`src/rtl/uart_rx_param.sv`:
```
// rtl/uart_rx_param.sv - parametrised oversampling UART receiver with majority vote and ready/ack handshake
module uart_rx_param #(
    parameter int SIZE        = 8,
    parameter int OVERSAMPLE  = 16,
    parameter int PARITY_MODE = 0,
    parameter int STOP_BITS   = 1
) (
    input  logic            clk,
    input  logic            rst,
    input  logic            sample_tick,
    input  logic            rxd,
    input  logic            rx_ack,
    output logic [SIZE-1:0] dq,
    output logic            rx_ready,
    output logic            frame_error,
    output logic            parity_error,
    output logic            rx_break,
    output logic            overrun
);

    localparam int CW = $clog2(OVERSAMPLE);
    localparam int IW = $clog2(SIZE + 1);
    localparam logic [CW-1:0] CNT_LAST = CW'(OVERSAMPLE - 1);
    localparam logic [CW-1:0] CNT_V0   = CW'(OVERSAMPLE / 2 - 1);
    localparam logic [CW-1:0] CNT_V1   = CW'(OVERSAMPLE / 2);
    localparam logic [CW-1:0] CNT_DEC  = CW'(OVERSAMPLE / 2 + 1);

    typedef enum logic [2:0] {IDLE, START, DATA, PARITY, STOP} state_t;

    state_t          state_q, state_d;
    logic            rx_meta, rxs;
    logic [CW-1:0]   cnt;
    logic            v0, v1;
    logic [SIZE-1:0] shreg;
    logic [IW-1:0]   bit_idx;
    logic            stop_idx;
    logic            par_bit;
    logic            fe_pend;
    logic            stop0_zero;
    logic            armed;

    logic wrap, dec_tick, dec, last_stop, commit;
    logic c_fe, c_pe, c_brk, c_first_zero;

    assign wrap      = sample_tick && (cnt == CNT_LAST);
    assign dec_tick  = sample_tick && (cnt == CNT_DEC);
    assign dec       = (v0 & v1) | (v0 & rxs) | (v1 & rxs);
    assign last_stop = (stop_idx == 1'(STOP_BITS - 1));

    // Frame result as it stands at the last stop-bit decision
    assign c_fe         = fe_pend | ~dec;
    assign c_first_zero = (STOP_BITS == 1) ? ~dec : stop0_zero;
    assign c_pe         = (PARITY_MODE == 0) ? 1'b0 : ((^{shreg, par_bit}) ^ (PARITY_MODE == 2));
    assign c_brk        = (shreg == '0) && (PARITY_MODE == 0 || !par_bit) && c_first_zero;

    always_comb begin
        state_d = state_q;
        commit  = 1'b0;
        case (state_q)
            IDLE:   if (sample_tick && !rxs && armed) state_d = START;
            START:  if (dec_tick && dec) state_d = IDLE;
                    else if (wrap) state_d = DATA;
            DATA:   if (wrap && bit_idx == IW'(SIZE - 1))
                        state_d = (PARITY_MODE != 0) ? PARITY : STOP;
            PARITY: if (wrap) state_d = STOP;
            STOP:   if (dec_tick && last_stop) begin
                        commit  = 1'b1;
                        state_d = IDLE;
                    end
            default: state_d = IDLE;
        endcase
    end

    always_ff @(posedge clk or posedge rst) begin
        if (rst) begin
            rx_meta      <= 1'b1;
            rxs          <= 1'b1;
            state_q      <= IDLE;
            cnt          <= '0;
            v0           <= 1'b1;
            v1           <= 1'b1;
            shreg        <= '0;
            bit_idx      <= '0;
            stop_idx     <= 1'b0;
            par_bit      <= 1'b0;
            fe_pend      <= 1'b0;
            stop0_zero   <= 1'b0;
            armed        <= 1'b1;
            dq           <= '0;
            rx_ready     <= 1'b0;
            frame_error  <= 1'b0;
            parity_error <= 1'b0;
            rx_break     <= 1'b0;
            overrun      <= 1'b0;
        end else begin
            rx_meta <= rxd;
            rxs     <= rx_meta;
            state_q <= state_d;

            if (state_q == IDLE || state_d == IDLE) cnt <= '0;
            else if (sample_tick) cnt <= (cnt == CNT_LAST) ? '0 : cnt + 1'b1;

            if (sample_tick && cnt == CNT_V0) v0 <= rxs;
            if (sample_tick && cnt == CNT_V1) v1 <= rxs;

            if (state_q == DATA && dec_tick) shreg <= {dec, shreg[SIZE-1:1]};
            if (state_q == START) bit_idx <= '0;
            else if (state_q == DATA && wrap) bit_idx <= bit_idx + 1'b1;
            if (state_q == PARITY && dec_tick) par_bit <= dec;

            if (state_q != STOP) begin
                stop_idx <= 1'b0;
                fe_pend  <= 1'b0;
            end else begin
                if (dec_tick) begin
                    if (!dec) fe_pend <= 1'b1;
                    if (!stop_idx) stop0_zero <= ~dec;
                end
                if (wrap) stop_idx <= 1'b1;
            end

            // A low stop bit disarms start detection until the line is seen idle
            if (commit && c_fe) armed <= 1'b0;
            else if (state_q == IDLE && rxs) armed <= 1'b1;

            if (commit && (!rx_ready || rx_ack)) begin
                dq           <= shreg;
                frame_error  <= c_fe;
                parity_error <= c_pe;
                rx_break     <= c_brk;
                rx_ready     <= 1'b1;
                overrun      <= 1'b0;
            end else if (commit) begin
                overrun <= 1'b1;
            end else if (rx_ready && rx_ack) begin
                rx_ready     <= 1'b0;
                frame_error  <= 1'b0;
                parity_error <= 1'b0;
                rx_break     <= 1'b0;
                overrun      <= 1'b0;
            end
        end
    end

endmodule

```
`config.mk`:
```
export PLATFORM = ihp-sg13g2
export DESIGN_NAME = uart_rx_param
export DESIGN_NICKNAME = d
export VERILOG_FILES = /design/src/rtl/uart_rx_param.sv
export SDC_FILE = /design/constraint.sdc
export NUM_CORES = 1
export LEC_CHECK = 0
export BUFFER_PORTS_ARGS = -buffer_cell sg13g2_buf_2
export CORE_AREA = 18 18 98 93
export DETAILED_ROUTE_END_ITERATION = 12
export DIE_AREA = 0 0 116 111
export PLACE_DENSITY_LB_ADDON = 0.1
export SLEW_MARGIN = 20
export SYNTH_ARGS = -nofsm -noshare
export SYNTH_HDL_FRONTEND = slang
export SYNTH_SLANG_ARGS = --single-unit
```
`constraint.sdc`:
```
create_clock -name clk -period 1.29 [get_ports clk]
set_input_delay 0.0645 -clock clk [delete_from_list [all_inputs] [get_ports clk]]
set_output_delay 0.0645 -clock clk [all_outputs]
set_load 0.03 [all_outputs]
```
# Yosys cells after proc, flatten, opt, wreduce, memory -nomap -nowiden
# Cells that the tools add are included.
[word_totals] wordCells=100 inputBits=5 out_inout_bits=13 ff_bits=39
[classes] eq_ne=12 addsub=2 n_bitwise=8 n_reduce_logical=32 n_mux=29
[op_table] op="2-to-1 mux 4 bit" n=5
[op_table] op="2-to-1 mux 3 bit" n=6
[op_table] op="2-to-1 mux 1 bit" n=17
[op_table] op="logical AND 1 bit" n=16
[op_table] op="one-hot mux 3 bit (5 select lines)" n=1
[op_table] op="equality test 4 bit, second input constant" n=3
[op_table] op="nonzero test 2 bit" n=6
[op_table] op="adder 4 x 1 -> 4 bit, second input constant" n=2
[op_table] op="equality test 4 x 3 -> 1 bit, second input constant" n=2
[op_table] op="logical NOT 8 bit" n=1
[op_table] op="equality test 3 x 2 -> 1 bit, second input constant" n=2
[op_table] op="logical NOT 3 bit" n=2
[op_table] op="inequality test 2 x 1 -> 1 bit, second input constant" n=2
[op_table] op="AND reduction 2 bit" n=2
[op_table] op="bitwise AND 1 bit" n=3
[op_table] op="equality test 3 x 1 -> 1 bit, second input constant" n=1
[op_table] op="equality test 3 bit, second input constant" n=1
[op_table] op="inequality test 3 bit, second input constant" n=1
[op_table] op="OR 1 bit" n=3
[op_table] op="nonzero test 3 bit" n=1
[op_table] op="logical NOT 1 bit" n=2
[op_table] op="logical OR 1 bit" n=2
[op_table] op="NOT 1 bit" n=2

# Longest topological paths before layout
# Gate-level depths: netlist (run 1).
[depth] word_depth=9 mapped_depth=5 mapped_depth_nobuf=4

# Worst setup path before layout (run 1)
# OpenSTA, ideal clock, no wires.
[synth_path] path_kind="register to register" from="register cnt[3]" to="register dq[0]" setup_slack_ns=0.161 stages_incl_launch_ff=5 arrival_time_ns=1.007 t_required_ns=1.168 n_path_buf=0 setup_ns=0.122 path_cell_list="dfrbpq_1 -> nand2_2 -> or4_1 -> nor3_2 -> mux2_1"
[synth_via] elab_chain_len=6
[synth_lines] item="from (decl)" line="32" source="logic [CW-1:0] cnt;"
[synth_lines] item="from (signal assigned)" line="101" source="else if (sample_tick) cnt <= (cnt == CNT_LAST) ? '0 : cnt + 1'b1;"
[synth_lines] item="equality test 4 bit" line="46" source="assign dec_tick = sample_tick && (cnt == CNT_DEC);"
[synth_lines] item="logical AND 1 bit" line="46"
[synth_lines] item="logical AND 1 bit" line="66" source="STOP: if (dec_tick && last_stop) begin"
[synth_lines] item="2-to-1 mux 1 bit" line="66"
[synth_lines] item="2-to-1 mux 1 bit" line="59" source="case (state_q)"
[synth_lines] item="logical AND 1 bit" line="126" source="if (commit && (!rx_ready || rx_ack)) begin"
[synth_lines] item="to (signal assigned)" line="127" source="dq <= shreg;"
[synth_lines] item="to (decl)" line="13" source="output logic [SIZE-1:0] dq,"
# Every way passes these cells.
# A chain may end at the register's enable or synchronous reset.

# Worst setup path in the final report (run 1)
[layout_path] from="register cnt[0]" to="register shreg[7]"
[layout_via] elab_chain_len=3
[layout_lines] item="equality test 4 bit" line="46"
[layout_lines] item="logical AND 1 bit" line="46"
[layout_lines] item="logical AND 1 bit" line="106" source="if (state_q == DATA && dec_tick) shreg <= {dec, shreg[SIZE-1:1]};"
[layout_lines] item="to (signal assigned)" line="106"
[layout_lines] item="to (decl)" line="34" source="logic [SIZE-1:0] shreg;"
# Every way passes these cells.

==> metrics, run 1 <==
status completed; WL Metal3 2369 µm; max-fanout violation count 0; mean routed wirelength per cell 26.43 µm; min-delay worst type primary input to flip-flop; Worst R2R Start cnt[0]; PostCTS Resize Cnt 0; f_max 0.8296 GHz; Critical Path Source cnt[0]; reg2reg path depth 4; Unique masters post-synth 31; H-Tree Depth 3; clk root buf buf_4; worst IR drop on VDD 6.107 mV; DR pass1 iterations 4; post-synthesis compound-gate area fraction 7.656%; mux contribution to synthesized area 10.29%; Post-synth top cells dfrbpq_1, mux2_1, o21ai_1; Lkg Pwr 151.6 nW; Least-Margin Pin Slew 339.4 ps; most common cell in the netlist dfrbpq_1; DIE HEIGHT 111 µm; PortBufs 16; Synth area leaders dfrbpq_1, mux2_1, o21ai_1; first-pass GRT wire length 8294 µm; Yosys reg bits 38; HPWL after detailed placement 3832 µm; drc violations 0; Yosys warning total 1; Worst-path clk slew 50 ps; combinational family with the most area after synthesis simple AND/OR/NAND/NOR gates; CP Capture Type flip-flop; sequential area share after synthesis 58.63%; total wire length 5048 µm; cell count after synthesis 156; ANT cells 0; clk sinks 38; WHS 66.84 ps; die width 116 µm; Worst Path Arrival 1310 ps; Fillers 303; RSZ-0062 raised after global routing no; initial antenna violation count 0; Cell Area, Synth 3175 µm²; total chip power 2.644 mW; CTS tree built; RD Place Congestion 0.4842; largest area contributor in the netlist dfrbpq_1; Initial Utilization 55.49%; layout cell share with drive strength beyond 1 17.80%; Routed Antenna Nets 0; Total GRT Usage 5.860%; Primary FF master, synth dfrbpq_1; Congestion Overflow GR 0; worst r2r dst shreg[7]; n_taps 0; row count 19; die area 12,880 µm²; Power per Cell Area 748.5 nW/µm²; I/O pin cnt 18; vias in the first global route 1,331; Final Max Slew Viols 0; Num CTS Buffers 9; startpoint class of the critical path flip-flop; post-synthesis simple-gate area fraction 18.91%; WL Metal4 84 µm; WL Metal2 2594 µm; crit path kind flip-flop to flip-flop; setup TNS 0 ps; worst skew pair latency 230 ps; via count 1,269; Final Hold Violating Endpoints 0; Syn Nets 161; Max-Slew Margin vs Limit 86.46%; Nets 196; min cycle time layout 1205 ps; Final Instance Area 3533 µm²; Yosys top cell area share 58.63%; XOR/XNOR Fraction of Synth Area 1.829%; clk_skew 10.87 ps; CP required 1390 ps; CTS Buffer Depth 2; Core Region 5723 µm²; area grow syn2layout 11.26%; Sequential Area 1862 µm²; CP max FO 8; Initial DRC Count 76; Max Cap Viol 0; crit path to shreg[7]; # setup viols final 0; r2r setup slk 80 ps; final period utilization 93.44%; vias per cell 6.644; placed cell area 3375 µm²; Multi-input gate area 1228 µm²; synthesized area per cell 20.35 µm²; largest net degree at the start of global routing 9
==> cells by family (layout without fill, tap and decap cells) <==
group	Yosys count	after routing
mux	18	18
buf+inv	13	48
other cells	1	1
compound gates	24	24
flops	38	38
simple gates	58	58
xor+xnor	4	4
==> state kept, by name, indices dropped and copies added (netlist names) <==
name / count
dq: 8
shreg: 8
bit_idx: 4
cnt: 4
state_q: 3
armed: 1
fe_pend: 1
frame_error: 1
overrun: 1
rx_break: 1
rx_meta: 1
rx_ready: 1
rxs: 1
stop_idx: 1
v0: 1
v1: 1
==> placed cells by master (no fill, tap or decap) <==
master and count:
nor2b_1 3, or4_1 3, nand3_1 6, nand2_2 2
tielo 1, o21ai_1 12, nor4_2 2, and3_1 2
inv_1 12, nand3b_1 2, nand2_1 6, nor3_1 3
or3_1 1, nor2_1 4, nand4_1 7, a221oi_1 3
or3_2 1, a21o_1 2, xnor2_1 1, nand2b_1 7
buf_4 9, nor4_1 2, a22oi_1 1, and2_1 4
buf_2 19, or2_1 2, dlygate4sd3_1 1, dfrbpq_1 38
xor2_1 3, nor3_2 1, mux2_1 18, buf_1 7
a21oi_1 6
==> critical path: stages, from the launching register on <==
cell and delay, ps:
dfrbpq_1 250, inv_1 110, or3_2 230, or3_1 310, mux2_1 180
==> worst min-delay path by stage <==
stage          slack [ps]  depth (start not counted)   startpoint         end
2_1_floorplan         120                          1          rxd     rx_meta
3_3_place_gp          180                          2          rxd     rx_meta
3_5_place_dp          180                          2          rxd     rx_meta
4_1_cts                60                          3  sample_tick  state_q[0]
5_1_grt                60                          3       rx_ack     overrun
6_report               70                          3  sample_tick  state_q[0]
==> per-layer routing <==
layer	track usage (%)	vias to the layer above	share of wire [%]
Metal2	14.68	585	51
Metal3	9.482	20	47
Metal4	0	0	1.7
Metal1	-	664	-
Metal5	0	-	0
==> metrics by stage <==
step | std cells | worst slack, ps | utilization, %
final | 191 | 84.56 | 61.73
after global routing | 191 | 4.104 | 61.73
after CTS | 191 | 95.93 | 61.73
after detailed placement | 179 | 116.0 | 58.97
after global placement | 179 | 129.3 | 58.97
after floorplan | 156 | 160.7 | -
==> power by group <==
| part | total, mW | switching (mW) | internal (mW) |
|---|---|---|---|
| logic | 0.306 | 0.190 | 0.116 |
| registers | 1.81 | 0.0753 | 1.74 |
| clock network | 0.525 | 0.264 | 0.260 |
==> what timing repair did <==
| item | 4_1_cts | 5_1_grt |
|---|---|---|
| setup endpoints to repair | 0 | 0 |
| setup buffers | 0 | 0 |
| hold buffers | 1 | 0 |
| endpoints found under the hold margin | 1 | 0 |
==> final cells by class <==
type	count	share of cell area (%)
multi-input cells	104	34.77
clock inverters	2	0.3082
inverters	10	1.541
repair buffers	27	6.780
flip-flops and latches	38	52.70
tie cells	1	0.2054
clock buffers	9	3.698
Note: power is estimated with default switching activity, not from simulation.
==> inputs of run 2 (changes only) <==
ABC_AREA = 1   (was not set)
==> run 2 against run 1 <==
Flip-flop and latch count unchanged. Power grew 11%. Setup slack better by 66 ps. Synthesized area down 1.1%. Sequential power increased by 8%. Via count is 2.9% higher. Largest cell class unchanged. Largest power group unchanged.
==> metrics, run 2 <==
Nets 237 (+21%); total wire length 4546 µm (-9.9%); CP max FO 4 (-4); ANT cells 0 (unchanged); min cycle time layout 1140 ps (-65.78 ps); layout cell share with drive strength beyond 1 16.38% (-1.4 points); clk sinks 38 (unchanged); sequential area share after synthesis 59.31% (+0.68 points); I/O pin cnt 18 (unchanged); cell count after synthesis 195 (+25%); WL Metal4 71 µm (-15%); Final Instance Area 3514 µm² (-0.51%); Yosys warning total 1 (unchanged); die area 12,880 µm² (unchanged); HPWL after detailed placement 3554 µm (-7.2%); Yosys reg bits 38 (unchanged); Yosys top cell area share 59.31% (+0.68 points); Unique masters post-synth 23 (-26%); worst IR drop on VDD 14.52 mV (+140%); CTS Buffer Depth 2 (unchanged); row count 19 (unchanged); Sw Share 21.16% (+1.1 points); vias per cell 5.629 (-15%); n_taps 0 (unchanged); Least-Margin Pin Slew 227.5 ps (-111.9 ps); Routed Antenna Nets 0 (unchanged); setup TNS 0 ps (unchanged); f_max 0.8775 GHz (+5.8%); area grow syn2layout 11.97%; via count 1,306 (+2.9%); min-delay worst type primary input to flip-flop; mean routed wirelength per cell 19.59 µm (-26%); Worst-path clk slew 40 ps (about the same); WHS 66.46 ps (-0.3844 ps); post-place setup slack 122.9 ps (+6.944 ps); # setup viols final 0 (unchanged); max-fanout violation count 0 (unchanged); biggest regs dq x8, shreg x8; synthesized area per cell 16.10 µm² (-21%); Core Region 5723 µm² (unchanged); Cell Area, Synth 3139 µm² (-1.1%); Initial Utilization 54.85% (-0.63 points); PortBufs 16 (unchanged); clk root buf buf_4; final core occ 61.41% (-0.32 points); Congestion Overflow GR 0 (unchanged); most common cell in the netlist dfrbpq_1; Num CTS Buffers 9 (unchanged); placed cell area 3351 µm² (-0.70%); Power per Cell Area 835.6 nW/µm² (+12%); Worst Path Arrival 1230 ps (-80 ps); Synth area leaders dfrbpq_1, nand2_1, nor2_1; largest net degree at the start of global routing 9 (unchanged); Pint 2.315 mW (+9.5%); first-pass GRT wire length 7596 µm (-8.4%); power share of the sequential group 66.8% (-1.8 points); combinational power share 15.4% (+3.8 points); final period utilization 88.35% (-5.1 points); Final Max Slew Viols 0 (unchanged); vias in the first global route 1,412 (+6.1%); clk_skew 4.167 ps (-6.706 ps); startpoint class of the critical path flip-flop; RSZ-0062 raised after global routing yes; Primary FF master, synth dfrbpq_1; drc violations 0 (unchanged); Setup WS post-layout 150.3 ps (+65.78 ps); Syn Nets 200 (+24%); clock share of power 17.8% (-2.0 points); Initial DRC Count 36 (-53%); Post-synth top cells dfrbpq_1, inv_1, nand2_1; H-Tree Depth 3 (unchanged); largest area contributor in the netlist dfrbpq_1; status completed; CP Capture Type flip-flop; commonest non-fill, non-tap cell in the layout dfrbpq_1; P_sw 621.4 µW (+17%); Final Hold Violating Endpoints 0 (unchanged); Total GRT Usage 5.362% (-0.50 points); CP required 1380 ps (about the same); most frequent cells in the layout dfrbpq_1, inv_1, nand2_1; worst skew pair latency 220 ps (about the same); Max-Slew Margin vs Limit 90.93% (+4.5 points); crit path kind flip-flop to flip-flop; WL Metal3 2184 µm (-7.8%); CTS tree built; RD Place Congestion 0.4872 (+0.62%); DR pass1 iterations 4 (unchanged); die width 116 µm (unchanged); initial antenna violation count 0 (unchanged); Lkg Pwr 153.7 nW (+1.4%); WL Metal2 2289 µm (-12%); Max Cap Viol 0 (unchanged); DIE HEIGHT 111 µm (unchanged)
==> run 2: per-layer routing <==
layer   global-route usage [%]  up-vias  part of all wire [%]
Metal5                       0        -                     0
Metal4                       0        0                   1.6
Metal3                   9.128       16                    48
Metal2                   12.81      573                    50
Metal1                       -      717                     -
==> run 2: power groups by stage <==
| stage | clock network (mW) | logic, mW | registers, mW |
|---|---|---|---|
| 3_3_place_gp | 0 | 0.431 | 1.97 |
| 3_5_place_dp | 0 | 0.449 | 1.98 |
| 4_1_cts | 0.537 | 0.452 | 1.96 |
| 5_1_grt | 0.583 | 0.527 | 1.98 |
| 2_1_floorplan | 0 | 0.340 | 1.97 |
| 6_report | 0.522 | 0.453 | 1.96 |
==> run 2: logic make-up (layout without fill, tap and decap cells) <==
kind of cell           count (synthesis)  count (layout)  share of synthesized area [%]
buffers and inverters                 35              72                          6.936
AND/OR/NAND/NOR                       88              88                          23.47
XOR/XNOR                               3               3                          1.387
other                                  1               1                         0.2312
flip-flops                            38              38                          59.31
AO/OA/AOI/OAI                         30              30                          8.671
==> run 2: worst paths after layout <==
kind | from | to | slack, ps | depth (start not counted)
max reg2reg | cnt[3] | cnt[2] | 150 | 8
max in group asynchronous | rst | overrun | 750 | 4
min reg2reg | rx_meta | rxs | 200 | 0
min in group asynchronous | rst | v0 | 160 | 2
max | cnt[3] | cnt[2] | 150 | 8
min | rx_ack | rx_ready | 70 | 3
==> run 2: what timing repair did <==
action | CTS | global route
setup buffers | 0 | 0
hold buffers | 1 | 0
hold endpoints to repair | 1 | 0
resized for setup | 0 | 2
setup endpoints to repair | 0 | 8
==> run 2: cell type report <==
cell class | instances | area [µm²]
sequential | 38 | 1862
tie | 1 | 7.258
multi-input combinational | 121 | 1056
clock buffer | 9 | 130.6
inverter | 32 | 179.6
clock inverter | 2 | 10.89
timing repair buffer | 29 | 268.5
fill | 305 | 2208
==> run 2: critical path: stages, from the launching register on <==
cell and delay (ps):
dfrbpq_1 230, nand2_1 120, nor3_2 160, nand2_1 120, nor2b_1 110, nor2_1 80
nand2_1 50, nor2_2 50, nor3_1 90
==> run 2: metrics by stage <==
step,instances,total power [mW]
global route,232,3.091
CTS,232,2.952
finish,232,2.937
detailed placement,220,2.431
global placement,220,2.405
floorplan,195,2.306
==> inputs of run 3 (changes only) <==
CORE_AREA = 18 18 101 96   (was 18 18 98 93)
DIE_AREA = 0 0 119 114   (was 0 0 116 111)
clock period = 0.92 ns   (was 1.29 ns; I/O delays follow)
==> run 3 against run 2 <==
The flow now finishes with violations (setup timing). Critical path depth is 3 higher. Die area is 5.4% higher. Clock skew is 0.73 ps higher. Setup slack worse by 320 ps. Flip-flop and latch count stayed put. Largest cell class unchanged.
==> metrics, run 3 (synthesized netlist as in run 2, its figures left out) <==
grt Metal2 use 17.19% (+4.4 points); WHS Path Cells 3 (unchanged); die area 13,570 µm² (+5.4%); placed cell area 3727 µm² (+11%); Core Region 6242 µm² (+9.1%); Max-Slew Margin vs Limit 91.05% (+0.12 points); Num CTS Buffers 9 (unchanged); Lkg Pwr 143.9 nW (-6.3%); ANT cells 0 (unchanged); Critical Path Source cnt[0]; RD Place Congestion 0.4577 (-6.1%); PortBufs 16 (unchanged); mean routed wirelength per cell 20.34 µm (+3.8%); Multi-input gate area 1295 µm² (+23%); f_max 0.9152 GHz (+4.3%); CTS tree built; setup TNS -3568 ps (-3568 ps); post-place setup slack -161.3 ps (-284.3 ps); initial antenna violation count 0 (unchanged); WHS 86.42 ps (+19.96 ps); busiest layer in global routing Metal2; clk_skew 4.894 ps (+0.7261 ps); biggest regs dq x8, shreg x8; vias in the first global route 1,668 (+18%); Congestion Overflow GR 0 (unchanged); final core occ 69.45% (+8.0 points); CP Capture Type flip-flop; Final Hold Violating Endpoints 0 (unchanged); final period utilization 118.8% (+30 points); via count 1,571 (+20%); CTS Buffer Depth 2 (unchanged); commonest non-fill, non-tap cell in the layout buf_1; crit path to cnt[1]; worst r2r dst cnt[1]; clk root buf buf_4; failing checks setup timing; Routed Antenna Nets 0 (unchanged); # setup viols final 33 (+33); HPWL after detailed placement 4057 µm (+14%); Worst Path Arrival 1200 ps (-30 ps); reg2reg path depth 11 (+3); crit path kind flip-flop to flip-flop; placed cell count 263 (+20%); first-pass GRT wire length 9698 µm (+28%); Total GRT Usage 6.584% (+1.2 points); grt Metal3 use 10.13% (+1.0 points); most frequent cells in the layout buf_1, dfrbpq_1, inv_1; worst IR drop on VDD 15.97 mV (+10%); Nets 290 (+22%); Initial DRC Count 94 (+160%); total wire length 5898 µm (+30%); Final Instance Area 4335 µm² (+23%); Final Max Slew Viols 0 (unchanged); DIE HEIGHT 114 µm (+2.7%); worst skew pair latency 220 ps (about the same); drc violations 0 (unchanged); Sequential Area 1867 µm² (+0.29%); I/O pin cnt 18 (unchanged); Power per Cell Area 1061 nW/µm² (+27%); H-Tree Depth 3 (unchanged); area grow syn2layout 38.09%; fin cells 290 (+25%); Metal4 usage 0% (unchanged); total chip power 4.601 mW (+57%); Least-Margin Pin Slew 224.4 ps (-3.121 ps); Setup WS post-layout -172.6 ps (-323.0 ps); largest net degree at the start of global routing 9 (unchanged); Worst-path clk slew 40 ps (about the same); max-fanout violation count 0 (unchanged); Worst R2R Start cnt[0]; clk sinks 38 (unchanged); layout cell share with drive strength beyond 1 38.62% (+22 points); CP required 1020 ps (-360 ps); min cycle time layout 1093 ps (-47.05 ps); die width 119 µm (+2.6%); vias per cell 5.417 (-3.8%); RSZ-0062 raised after global routing yes; startpoint class of the critical path flip-flop; CP max FO 4 (unchanged); DR pass1 iterations 4 (unchanged); Fillers 317 (+3.9%); Initial Utilization 50.29% (-4.6 points); Max Cap Viol 0 (unchanged); row count 20 (+1); status complete, but fails checks; min-delay worst type primary input to flip-flop; r2r setup slk -170 ps (-320 ps); n_taps 0 (unchanged)
==> run 3: cell count changes in the layout (fill, tap and decap cells not counted), moves of 5 or more <==
cell	previous run	this run
nor3_1	10	2
buf_1	9	52
buf_8	1	7
nor2_1	22	7
inv_1	31	26
buf_2	18	24
nand2_2	0	12
nor3_2	2	10
nand2_1	29	17
a21oi_2	0	14
a21oi_1	18	4
nor2_2	4	19
==> run 3: final cells by class <==
class	count	share of cell area, %
clock buffer	14	3.851
sequential	38	43.07
timing repair buffer	82	18.08
inverter	32	4.688
tie	1	0.1674
clock inverter	2	0.2512
multi-input combinational	121	29.89
==> run 3: where the power goes <==
| part | switching [mW] | internal [mW] |
|---|---|---|
| Clock | 0.383 | 0.426 |
| Sequential | 0.125 | 2.63 |
| Combinational | 0.558 | 0.481 |
| Total | 1.07 | 3.53 |
==> run 3: worst min-delay path by stage <==
stage / startpoint / endpoint / slack (ps)
CTS: rx_ack / rx_ready / 60
finish: rx_ack / rx_ready / 90
global placement: rxd / rx_meta / 160
detailed placement: rxd / rx_meta / 160
global route: rx_ack / rx_ready / 80
floorplan: rxd / rx_meta / 100
==> run 3: critical path: stages, from the launching register on <==
cell	delay (ps)
dfrbpq_2	210
inv_4	30
nor2_2	70
nor2b_2	120
buf_2	90
nand2_2	60
nand2_2	60
nor2_2	40
nor2b_2	60
nand2_2	50
nor2_2	130
nor3_2	60
==> run 3: what timing repair did <==
| item | in CTS | in global routing |
|---|---|---|
| pin swaps | 11 | 10 |
| resized for setup | 46 | 25 |
| gates cloned | 0 | 0 |
| setup buffers | 11 | 6 |
| endpoints found under the hold margin | 1 | 0 |
| hold buffers | 1 | 0 |
| endpoints found under the setup margin | 30 | 33 |
==> run 3: metal layers <==
layer | vias up | wire length, µm
Metal4 | 2 | 158
Metal5 | - | 6
Metal2 | 696 | 3268
Metal3 | 28 | 2464
Metal1 | 845 | -
